$ cat config.mk
export PLATFORM = ihp-sg13g2
export DESIGN_NAME = slot_bank_multi
export DESIGN_NICKNAME = d
export VERILOG_FILES = /design/src/rtl/slot_bank_multi.sv
export SDC_FILE = /design/constraint.sdc
export NUM_CORES = 1
export LEC_CHECK = 0
export ABC_AREA = 1
export BUFFER_PORTS_ARGS = -buffer_cell sg13g2_buf_2
export CAP_MARGIN = 20
export CELL_PAD_IN_SITES_DETAIL_PLACEMENT = 2
export CELL_PAD_IN_SITES_GLOBAL_PLACEMENT = 2
export CORE_ASPECT_RATIO = 0.7
export CORE_MARGIN = 30
export CORE_UTILIZATION = 33
export CTS_CLUSTER_DIAMETER = 80
export CTS_CLUSTER_SIZE = 5
export DETAILED_ROUTE_END_ITERATION = 8
export MAX_ROUTING_LAYER = Metal4
export PLACE_DENSITY = 0.91
export RECOVER_POWER = 50
export SYNTH_ARGS = -nofsm -noshare
export SYNTH_HDL_FRONTEND = slang
export SYNTH_SLANG_ARGS = --single-unit
export TNS_END_PERCENT = 1
$ cat constraint.sdc
create_clock -name clk -period 2.5 [get_ports clk]
set_input_delay 0.375 -clock clk [delete_from_list [all_inputs] [get_ports clk]]
set_output_delay 0.375 -clock clk [all_outputs]
set_load 0.01 [all_outputs]
$ cat src/rtl/slot_bank_multi.sv
// slot_bank_multi: player balance register with a multi-bet spin sequencer.
// A spin deducts the selected bet up front, waits for the reel block to stop,
// classifies the captured digits and credits a multiplied, saturated payout.
module slot_bank_multi #(
  parameter int unsigned NUM_REELS    = 4,
  parameter int unsigned DIGIT_W      = 4,
  parameter int unsigned BAL_W        = 27,
  parameter int unsigned INIT_BALANCE = 100,
  parameter int unsigned MAX_BALANCE  = 99999999,
  parameter int unsigned JACKPOT_MULT = 10,
  parameter int unsigned PAIR_MULT    = 2
) (
  input  logic                           clk,
  input  logic                           rst,
  input  logic                           b1,
  input  logic                           b10,
  input  logic                           b50,
  input  logic                           b100,
  input  logic                           spin_req,
  input  logic                           reels_valid,
  input  logic [NUM_REELS*DIGIT_W-1:0]   reels,
  output logic [BAL_W-1:0]               balance,
  output logic                           busy,
  output logic                           win,
  output logic                           jackpot,
  output logic [BAL_W-1:0]               win_amount,
  output logic                           insufficient
);

  localparam logic [BAL_W-1:0] INIT_B = BAL_W'(INIT_BALANCE);
  localparam logic [BAL_W-1:0] MAX_B  = BAL_W'(MAX_BALANCE);
  localparam logic [BAL_W-1:0] JMULT  = BAL_W'(JACKPOT_MULT);
  localparam logic [BAL_W-1:0] PMULT  = BAL_W'(PAIR_MULT);

  typedef enum logic [1:0] {IDLE, WAIT, EVAL, PAY} state_t;

  state_t                         state, state_nxt;
  logic [BAL_W-1:0]               bet;
  logic [BAL_W-1:0]               bet_q;
  logic [BAL_W-1:0]               payout_q;
  logic [NUM_REELS*DIGIT_W-1:0]   reels_q;
  logic                           jack_q;
  logic                           all_eq;
  logic                           any_pair;
  logic                           accept;
  logic                           reject;
  logic [BAL_W:0]                 sum;

  // Bet decode with fixed priority b1 > b10 > b50 > b100
  always_comb begin
    bet = '0;
    if (b1)        bet = BAL_W'(1);
    else if (b10)  bet = BAL_W'(10);
    else if (b50)  bet = BAL_W'(50);
    else if (b100) bet = BAL_W'(100);
  end

  // Spin admission decisions; only meaningful in IDLE
  always_comb begin
    accept = (state == IDLE) && spin_req && (bet != '0) && (bet <= balance);
    reject = (state == IDLE) && spin_req && (bet > balance);
  end

  // Classify the captured reels: all-equal and any adjacent equal pair
  always_comb begin
    all_eq   = 1'b1;
    any_pair = 1'b0;
    for (int unsigned i = 1; i < NUM_REELS; i++) begin
      if (reels_q[i*DIGIT_W +: DIGIT_W] != reels_q[0 +: DIGIT_W])
        all_eq = 1'b0;
      if (reels_q[i*DIGIT_W +: DIGIT_W] == reels_q[(i-1)*DIGIT_W +: DIGIT_W])
        any_pair = 1'b1;
    end
  end

  // One bit wider than the balance so the credit can never wrap before clamping
  always_comb begin
    sum = {1'b0, balance} + {1'b0, payout_q};
  end

  // State register
  always_ff @(posedge clk) begin
    if (rst) state <= IDLE;
    else     state <= state_nxt;
  end

  // Next-state logic and busy flag
  always_comb begin
    state_nxt = state;
    busy      = (state != IDLE);
    case (state)
      IDLE:    if (accept) state_nxt = WAIT;
      WAIT:    if (reels_valid) state_nxt = EVAL;
      EVAL:    state_nxt = PAY;
      PAY:     state_nxt = IDLE;
      default: state_nxt = IDLE;
    endcase
  end

  // Balance, latched spin data, payout and one-cycle result pulses
  always_ff @(posedge clk) begin
    if (rst) begin
      balance      <= INIT_B;
      win_amount   <= '0;
      win          <= 1'b0;
      jackpot      <= 1'b0;
      insufficient <= 1'b0;
      bet_q        <= '0;
      reels_q      <= '0;
      payout_q     <= '0;
      jack_q       <= 1'b0;
    end else begin
      win          <= 1'b0;
      jackpot      <= 1'b0;
      insufficient <= 1'b0;
      case (state)
        IDLE: begin
          if (accept) begin
            balance <= balance - bet;
            bet_q   <= bet;
          end else if (reject) begin
            insufficient <= 1'b1;
          end
        end
        WAIT: begin
          if (reels_valid) reels_q <= reels;
        end
        EVAL: begin
          jack_q <= all_eq;
          if (all_eq)        payout_q <= bet_q * JMULT;
          else if (any_pair) payout_q <= bet_q * PMULT;
          else               payout_q <= '0;
        end
        PAY: begin
          balance    <= (sum > {1'b0, MAX_B}) ? MAX_B : sum[BAL_W-1:0];
          win_amount <= payout_q;
          win        <= (payout_q != '0);
          jackpot    <= jack_q && (payout_q != '0);
        end
        default: ;
      endcase
    end
  end

endmodule

Word level (Yosys, flattened, before mapping)
Index checks and enable logic that the tools add are counted.
W data, S select, Z words.
Cells by class
  add/subtract/negate cells: 2
  multiply operators: 1
  $lt $le $gt $ge: 3
  eq/ne operators: 11
  muxes and demuxes: 19
  bitwise gates (word level): 2
  reduce and logical (&&, ||, !) cells: 16
Operators with widths (number)
  $mux W27: 4
  $pmux W27 S2: 1
  $reduce_bool A27 Y1: 2
  $add A27 B27 Y28: 1
  $gt A28 B27 Y1 const B: 1
  $mux W7: 4
  $gt A27 B27 Y1: 1
  $le A27 B27 Y1: 1
  $mul A27 B3 Y26 const B: 1
  $sub A27 B27 Y27: 1
  $eq A4 B4 Y1: 3
  $ne A4 B4 Y1: 3
  $pmux W2 S4: 1
  $reduce_and A2 Y1: 4
  $mux W1: 7
  $logic_and A1 B1 Y1: 5
  $eq A2 B2 Y1 const B: 2
  $mux W2: 2
  $ne A2 B2 Y1 const B: 2
  $reduce_bool A2 Y1: 2
  $reduce_or A3 Y1: 1
  $eq A2 B1 Y1 const B: 1
  $logic_not A2 Y1: 1
  $not A1 Y1: 2
  $reduce_or A2 Y1: 1
Word-level totals
  register bits: 130
  bits of input ports: 24
  output and inout port bits: 58

Longest topological paths before layout
Gate-level depths: netlist of run 1.
  word-level depth: 9
  mapped depth: 28
  mapped depth without buffers: 27

Least setup slack after synthesis of run 1
Ideal clock, no wire load.
  path kind: input -> register
  from: input b1
  to: register balance[13]
  setup time: 0.122 ns
  arrival time: 2.441 ns
  data required time: 2.378 ns
  path slack: -0.063 ns
  stages on the path: 24
  cells stage by stage: buf_8 > nor2_2 > nand3_1 > xnor2_1 > a21oi_2 > o21ai_1 > nand2_1 > and2_1 > nand2b_2 > nand2_2 > nand2_2 > nand3_1 > nor2_2 > inv_2 > nor2_2 > nand3_1 > nor2_1 > nand2_2 > o21ai_1 > nand2_1 > buf_4 > buf_8 > buf_8 > a21oi_2
On the way
  word-level cells in the longest chain between the ends: 6
  elaborated cells between the ends (all ways): 10
  classes of those cells: 1 x add/sub; 1 x order compare; 1 x eq/ne; 3 x mux; 4 x reduce/logical
RTL lines
  start: declaration: RTL line 15  | input logic b1,
  $mux W7 (*): RTL line 52  | if (b1) bet = BAL_W'(1);
  branches (longest 5 deep; another with $sub A27 B27 Y27)
  end signal: assignment: RTL line 119  | balance <= balance - bet;
  end signal: assignment: RTL line 135  | balance <= (sum > {1'b0, MAX_B}) ? MAX_B : sum[BAL_W-1:0];
  end: declaration: RTL line 22  | output logic [BAL_W-1:0] balance,
Every way passes the cells marked *. The select of a mux whose other input is x is not followed.
A chain may end at the register's enable or synchronous reset.

Final worst setup path of run 1
  from: input b1
  to: register balance[7]
Same word-level chain as after synthesis.

==> impl_metrics.toml, run 1 <==
[status]
status = "finished, violations left"
failed_checks = "fanout limit, setup timing"

[synthesis]
avgSynthCellArea_sq_um = 12.81
synth.area.top_cells = "dfrbpq_1, nand2_1, o21ai_1"
synth_cell_types = 33
synth-main-ff-cell = "dfrbpq_1"
synth_area_sq_mm = 0.009544
synth-seq-cells = 75
yosysMostFrequentCell = "nand2_1"
syn-instance-count = 745
synth_top_area_share_pct = 38.50
yosysWarnings = 1
synth_seq_area_share_pct = 38.50
synth_top_area_cell = "dfrbpq_1"
synth_common_cells = "nand2_1, inv_1, o21ai_1"

[timing]
rsz0062_at_grt = "true"
post-route-period-util_pct = 118.7
fin_ws_ns = -0.4679
max_freq_mhz = 336.9
worst_pin_slew_ns = 0.3939
fanout_violations = 1
setup_viol = 35
max_slew_margin_pct = 84.29
skew_ns = 0.006735
fin_crit_ns = 2.968
report.final.slew_viol_count = 0
hold_viol = 0

[floorplan]
tap_cells = 0
coreArea_sq_mm = 0.02833
rows = 37
fp.dieH_microns = 202.3
die_area_sq_mm = 0.05325
ioPinCount = 82
die_w_microns = 263.3
initial_core_util_pct = 33.69

[cts]
clkLatencyLatePin_ns = 0.31
cts_buffers = 17
cts_tree = "done"
cts_max_level = 4
clock_path_buffers = 2
clkSlewWorstSetupHoldPaths_ns = 0.03
root_buffer = "buf_8"
cts_sinks = 75
hold_buffers = 0

[global_route]
grt_overflow = 0
track_usage_pct = 13.71
grt_pass1_wl_mm = 59.20
grt_pass1_vias = 7138
grt_max_degree = 17
antenna_found_initial = 0

[final_layout]
fin_area_sq_mm = 0.01310
fill_cells = 1971
postLayoutCoreUtil_pct = 46.24
drive_above_1_share_pct = 18.05
synthToLayoutAreaGrowth_pct = 37.26
nets = 1107
n_antenna_cell = 0

[min_path]
hp-start = "spin_req"
hold_class = "input port to register"

[power]
ir_drop_uv = 7154
p_total_mw = 4.502
leakage_nw = 1000
powerDensity_mw_per_mm2 = 343.7

[placed_design]
place_area_sq_mm = 0.01113
hpwlAfterDp_mm = 22.37
portBuffers = 64
place_ws_ns = -0.3313
gp_congestion = 0.6292

[worst_setup_path]
cpPeakStageDelay_ns = 0.17
slowest_stage = "nand3_1"
r2r-end = "balance[7]"
critPathCapture = "balance[7]"
worstRegToRegCells = 27
regToRegStartpoint = "balance[2]"
cp_max_fo = 8
startpoint = "b1"
crit_type = "input port to register"
worstPathArrival_ns = 3.15
rrSetupSlack_ns = -0.45
startpoint_type = "input port"
crit_top_cell = "nand2_2"
crit_required_ns = 2.68
endpoint_kind = "register"

[routing]
drt_iter0_markers = 640
wire_per_inst_microns = 39.31
drc_errors = 0
final_antenna_net_count = 0
via_count = 7029
dr.pass1.iters = 5
via_per_inst = 6.472
routed_wl_mm = 42.69

[run]
cap_violations = 0
state kept, by name (all words and copies together) (netlist names):
| signal | count |
|---|---|
| win | 1 |
| jackpot | 1 |
| jack_q | 1 |
| insufficient | 1 |
| reels_q | 16 |
| payout_q | 10 |
| win_amount | 10 |
| balance | 27 |
| state | 2 |
| bet_q | 6 |
worst max-delay path, delay by kind of cell:
family          cells  cell delay (ns)
xor+xnor            1             0.12
buf+inv             9             0.85
compound gates      5             0.55
simple gates       14             1.24
report_power, final:
group	internal, mW	switching, mW
sequential	1.77	0.114
combinational	0.422	0.735
clock	0.966	0.492
metal layers:
layer   routed length [microns]  GRT usage (%)  vias up  part of all wire (%)
Metal1                        -              -     3049                     -
Metal2                    22190          25.07     3570                    52
Metal3                    16920          14.41      410                    40
Metal4                     3584          1.467        0                   8.4
Metal5                        0              -        -                     0
final cells by class:
class                   count  area (sq um)  share of cell area [%]
flip-flops and latches     75          3681                   28.10
clock buffers              17         749.3                   5.720
inverters                 105         600.6                   4.584
repair buffers            281          2419                   18.46
clock inverters             5         27.22                  0.2078
tie cells                  92         667.7                   5.097
multi-input cells         511          4955                   37.83
cell usage in the layout (no fill, tap or decap), types with 15 or more instances in the layout:
master	count
buf_1	193
inv_1	102
nand2_1	96
o21ai_1	92
tiehi	75
dfrbpq_1	71
buf_2	71
a21oi_1	54
nand3_1	49
nor2_1	45
nand2_2	32
xnor2_1	28
a21oi_2	23
tielo	17
buf_16	16
buf_8	15
through the flow:
step	instances	hold WS, ns	setup TNS, ns
floorplan	835	0.2599	-0.9605
global placement	950	0.2775	-0.3613
detailed placement	950	0.2805	-9.279
CTS	1081	0.2362	-0.4562
global route	1086	0.2197	-16.97
finish	1086	0.2482	-12.99
logic make-up after synthesis:
family	share of synthesized area [%]
AOI/OAI and AO/OA	18.23
and+or+nand+nor	25.55
xor gates and xnor gates	6.084
buffers and inverters	11.48
DFF	38.50
other	0.1521
repair_timing:
action	CTS	global route
setup endpoints to repair	34	35
pin swaps	21	38
setup buffers	109	27
resized for setup	42	49
how the worst min path moves through the flow:
| stage | depth (start not counted) | to | slack [ns] |
|---|---|---|---|
| after floorplan | 1 | jackpot | 0.26 |
| final | 3 | insufficient | 0.25 |
| after global routing | 2 | state[0] | 0.22 |
| after detailed placement | 1 | jackpot | 0.28 |
| after global placement | 1 | jackpot | 0.28 |
| after CTS | 3 | insufficient | 0.24 |
Note: power is estimated with default switching activity, not from simulation.
==> inputs of run 2 (changes only) <==
- BUFFER_PORTS_ARGS: -buffer_cell sg13g2_buf_2 -> default
- CORE_UTILIZATION: 33 -> 35
- DONT_BUFFER_PORTS: default -> 1
- PLACE_DENSITY: 0.91 -> 0.89
==> impl_metrics.toml, run 2 (same netlist as run 1, synthesis figures left out) <==
[worst_setup_path]
cp_max_fo = 8
endpoint_kind = "register"
crit_type = "register to register"
startpoint_type = "register"
regToRegStartpoint = "payout_q[2]"
worstRegToRegCells = 27
cpPeakStageDelay_ns = 0.21
crit_required_ns = 2.68
slowest_stage = "dfrbpq_2"
worstPathArrival_ns = 3.00
crit_top_cell = "nand2_2"
startpoint = "payout_q[2]"

[global_route]
grt_pass1_vias = 6562
track_usage_pct = 13.51
antenna_found_initial = 0
grt_pass1_wl_mm = 54.86
grt_overflow = 0
grt_max_degree = 22

[timing]
setup_viol = 35
hold_viol = 0
skew_ns = 0.01481
fanout_violations = 1
worst_pin_slew_ns = 0.3771
fin_ws_ns = -0.3131
max_slew_margin_pct = 84.96
max_freq_mhz = 355.5
report.final.slew_viol_count = 0
rsz0062_at_grt = "true"
finalSetupTns_ns = -7.665
post-route-period-util_pct = 112.5
fin_crit_ns = 2.813

[routing]
drt_iter0_markers = 413
routed_wl_mm = 37.11
drc_errors = 0
metal4_length_mm = 1.963
dr.pass1.iters = 4
via_count = 6191
wl_metal2_mm = 19.61
wl_metal3_mm = 15.54
final_antenna_net_count = 0
wire_per_inst_microns = 37.41
via_per_inst = 6.241

[power]
powerDensity_mw_per_mm2 = 350.5
switching_power_mw = 1.203
p_sw_share_pct = 28.34
leakage_nw = 950.5
power.internal_mw = 3.039
p_total_mw = 4.243
ir_drop_uv = 14760
pwr-share-clk_pct = 33.9
combPwrFrac_pct = 21.5
pwr-share-seq_pct = 44.6

[cts]
clkSlewWorstSetupHoldPaths_ns = 0.03
root_buffer = "buf_8"
cts_tree = "done"
hold_buffers = 0
cts_max_level = 4
clkLatencyLatePin_ns = 0.31
cts_buffers = 17
cts_sinks = 75
clock_path_buffers = 2

[final_layout]
largest_reg_flops = 27
nets = 1013
synthToLayoutAreaGrowth_pct = 26.84
final_cell_mix = "buf_1, inv_1, nand2_1"
postLayoutCoreUtil_pct = 45.20
top_regs = "balance (27), reels_q (16)"
regMostFlops = "balance"
n_antenna_cell = 0
drive_above_1_share_pct = 11.79
final_common_cell = "buf_1"

[min_path]
hold_class = "input port to register"
whs_path_depth = 1
hp-start = "rst"

[status]
status = "finished, violations left"
failed_checks = "fanout limit, setup timing"

[floorplan]
rows = 36
die_area_sq_mm = 0.05100
die_w_microns = 257.4
tap_cells = 0
fp.dieH_microns = 198.2
initial_core_util_pct = 35.64
ioPinCount = 82
coreArea_sq_mm = 0.02678

[placed_design]
portBuffers = 0
place_ws_ns = -0.2241
gp_congestion = 0.6187
hpwlAfterDp_mm = 20.67

[run]
cap_violations = 0
run 2: layer usage:
metal   global-route usage, %  up-vias  share of wire (%)
Metal4                  1.188        0                5.3
Metal3                  14.28      222                 42
Metal2                  24.85     3110                 53
Metal1                      -     2859                  -
Metal5                      -        -                  0
run 2: timing repair:
action	CTS	global route
setup buffers	117	14
gates resized for setup	15	43
pin swaps	15	30
endpoints found under the setup margin	23	35
run 2: final timing paths:
| check | slack, ns | endpoint |
|---|---|---|
| setup reg to reg | -0.31 | balance[7] |
| hold / removal | 0.12 | balance[19] |
| hold reg to reg | 0.28 | jackpot |
| setup / recovery | -0.31 | balance[7] |
run 2: critical path, delay by kind of cell, from the launching register on:
family | cells | cell delay, ns
compound gates | 3 | 0.36
flops | 1 | 0.21
buf+inv | 5 | 0.51
simple gates | 19 | 1.62
run 2: layout make-up:
cell class                      count  area (sq um)
Sequential cell                    75          3683
Multi-Input combinational cell    511          4901
Clock inverter                      5         27.22
Inverter                          105         595.1
Fill cell                        1884         14670
Timing Repair Buffer              187          1482
Clock buffer                       17         749.3
Tie cell                           92         667.7
run 2: power by group through the flow:
stage | Combinational (mW) | Sequential, mW | Clock, mW
4_1_cts | 0.782 | 1.88 | 1.43
3_3_place_gp | 0.686 | 1.89 | 0
2_1_floorplan | 0.543 | 1.85 | 0
3_5_place_dp | 0.712 | 1.89 | 0
6_report | 0.914 | 1.89 | 1.44
5_1_grt | 0.999 | 1.91 | 1.51
run 2: through the flow:
step	cell area, sq um	std cells	hold WS, ns
2_1_floorplan	10200	835	0.2599
3_3_place_gp	10380	869	0.2665
3_5_place_dp	10380	869	0.2694
4_1_cts	12060	1007	0.1309
5_1_grt	12110	992	0.07230
6_report	12110	992	0.1221
==> inputs of run 3 (changes only) <==
- ABC_AREA: 1 -> default
- CORE_UTILIZATION: 35 -> 36
- PLACE_DENSITY: 0.89 -> 0.9
==> impl_metrics.toml, run 3 <==
[worst_setup_path]
crit_required_ns = 2.68
startpoint_type = "register"
crit_type = "register to register"
slowest_stage = "dfrbpq_1"
cp_cell_sequence = "and2_1 > a21oi_1 > nand4_1 > a221oi_1 > or4_1 > a21oi_1 > or4_1 > a22oi_1 > buf_2 > buf_1 > o21ai_1 > nor2b_1"
cpPeakStageDelay_ns = 0.28
worstPathArrival_ns = 2.54
cp_max_fo = 7
endpoint_kind = "register"

[synthesis]
synth_cell_types = 36
synth_area_sq_mm = 0.01034
synth.area.top_cells = "dfrbpq_1, nand2_1, a21oi_1"
synth_seq_area_share_pct = 35.54
synth-seq-cells = 75
yosysWarnings = 1
syn-instance-count = 770
synth_common_cells = "nand2_1, a21oi_1, dfrbpq_1"
yosysMostFrequentCell = "nand2_1"
synth-main-ff-cell = "dfrbpq_1"
synth_top_area_cell = "dfrbpq_1"
synth_top_area_share_pct = 35.54
avgSynthCellArea_sq_um = 13.43

[power]
switching_power_mw = 0.8827
power.internal_mw = 2.866
powerDensity_mw_per_mm2 = 332.0
ir_drop_uv = 13670
combPwrFrac_pct = 14.6
pwr-share-clk_pct = 37.7
pwr-share-seq_pct = 47.7
p_sw_share_pct = 23.54
leakage_nw = 1083
p_total_mw = 3.750

[cts]
hold_buffers = 0
cts_buffers = 17
cts_resized = 0
clkLatencyLatePin_ns = 0.30
root_buffer = "buf_8"
clkSlewWorstSetupHoldPaths_ns = 0.03
clock_path_buffers = 2
cts_sinks = 75
cts_tree = "done"
cts_max_level = 4

[global_route]
grt_use_metal4_pct = 0.1121
grt_pass1_vias = 5869
grt_max_degree = 68
grt_pass1_wl_mm = 43.51
track_usage_pct = 9.746
grtUsagemetal3_pct = 11.88
grt-busiest-layer = "Metal2"
grt_use_metal2_pct = 16.70
antenna_found_initial = 0
grt_overflow = 0

[final_layout]
nets = 865
final_common_cell = "nand2_1"
regMostFlops = "balance"
n_antenna_cell = 0
drive_above_1_share_pct = 4.384
top_regs = "balance (27), reels_q (16)"
final_cell_mix = "nand2_1, a21oi_1, dfrbpq_1, tiehi, o21ai_1"
synthToLayoutAreaGrowth_pct = 9.231
fin_area_sq_mm = 0.01129
stdcell_count = 844
largest_reg_flops = 27

[routing]
routed_wl_mm = 28.36
via_per_inst = 6.322
dr.pass1.iters = 6
drt_iter0_markers = 286
drc_errors = 0
via_count = 5336
wire_per_inst_microns = 33.60
final_antenna_net_count = 0

[floorplan]
fp.dieH_microns = 201.8
ioPinCount = 82
rows = 37
die_area_sq_mm = 0.05298
coreArea_sq_mm = 0.02826
initial_core_util_pct = 36.58
die_w_microns = 262.5
tap_cells = 0

[timing]
post-route-period-util_pct = 94.58
fanout_violations = 1
worst_pin_slew_ns = 0.3906
setup_viol = 0
fin_ws_ns = 0.1356
max_slew_margin_pct = 84.42
skew_ns = 0.004917
fin_crit_ns = 2.364
report.final.slew_viol_count = 0
max_freq_mhz = 422.9
hold_viol = 0

[run]
cap_violations = 0

[placed_design]
portBuffers = 0
gp_congestion = 0.6259
hpwlAfterDp_mm = 21.85
place_ws_ns = 0.1641
dp_cells = 817
place_area_sq_mm = 0.01048

[status]
failed_checks = "fanout limit"
status = "finished, violations left"

[min_path]
hold_class = "input port to register"
run 3: cell count changes in the layout (fill, tap and decap cells not counted), sizes merged, moves of 13 or more:
cell / change
xnor2: +15
nand3: -17
nand2: -13
nor2: -13
buf: -131
o21ai: -37
or2: +13
a22oi: +15
nor3: +22
inv: -86
run 3: cell type report:
type | count | area (sq um)
Inverter | 19 | 103.4
Clock inverter | 5 | 27.22
Sequential cell | 75 | 3674
Tie cell | 92 | 667.7
Fill cell | 1965 | 16970
Timing Repair Buffer | 56 | 422.8
Multi-Input combinational cell | 580 | 5648
Clock buffer | 17 | 749.3
run 3: through the flow:
stage | TNS (ns) | hold WS [ns] | util [%]
2_1_floorplan | 0 | 0.2553 | -
3_3_place_gp | 0 | 0.2704 | 37.07
3_5_place_dp | 0 | 0.2711 | 37.07
4_1_cts | 0 | 0.1622 | 39.82
5_1_grt | -0.1088 | 0.1664 | 39.96
6_report | 0 | 0.1494 | 39.96
run 3: worst paths after layout:
path                            cells past startpoint  startpoint           to  slack [ns]
worst max-delay path                               12  balance[3]  balance[10]        0.14
worst min-delay path                                1         rst  balance[20]        0.15
worst max register to register                     12  balance[3]  balance[10]        0.14
worst min register to register                      1      jack_q      jackpot        0.28
run 3: worst max-delay path: cells and delay by family, from the launching register on:
| kind | cells | cell delay [ns] |
|---|---|---|
| compound gates | 5 | 0.74 |
| flops | 1 | 0.28 |
| buf+inv | 2 | 0.32 |
| simple gates | 5 | 0.91 |
run 3: power by group through the flow:
stage	logic, mW	registers (mW)	clock network [mW]
after floorplan	0.463	1.76	0
after global placement	0.511	1.80	0
after detailed placement	0.532	1.80	0
after CTS	0.540	1.79	1.43
after global routing	0.613	1.80	1.48
final	0.547	1.79	1.41
run 3: kinds of logic after synthesis:
kind of cell | Yosys count | synth area share [%]
simple gates | 341 | 29.22
compound gates | 184 | 17.54
buf+inv | 113 | 9.688
flops | 75 | 35.54
xor+xnor | 51 | 7.161
mux | 4 | 0.7020
other cells | 2 | 0.1404
run 3: repair_timing:
| item | 4_1_cts | 5_1_grt |
|---|---|---|
| setup buffers | 0 | 5 |
| endpoints found under the hold margin | 0 | 0 |
| endpoints found under the setup margin | 0 | 24 |
run 3: routing by layer:
metal | vias to the layer above | wire (microns)
Metal5 | - | 0
Metal4 | 0 | 531
Metal3 | 78 | 13120
Metal2 | 2550 | 14710
Metal1 | 2708 | -
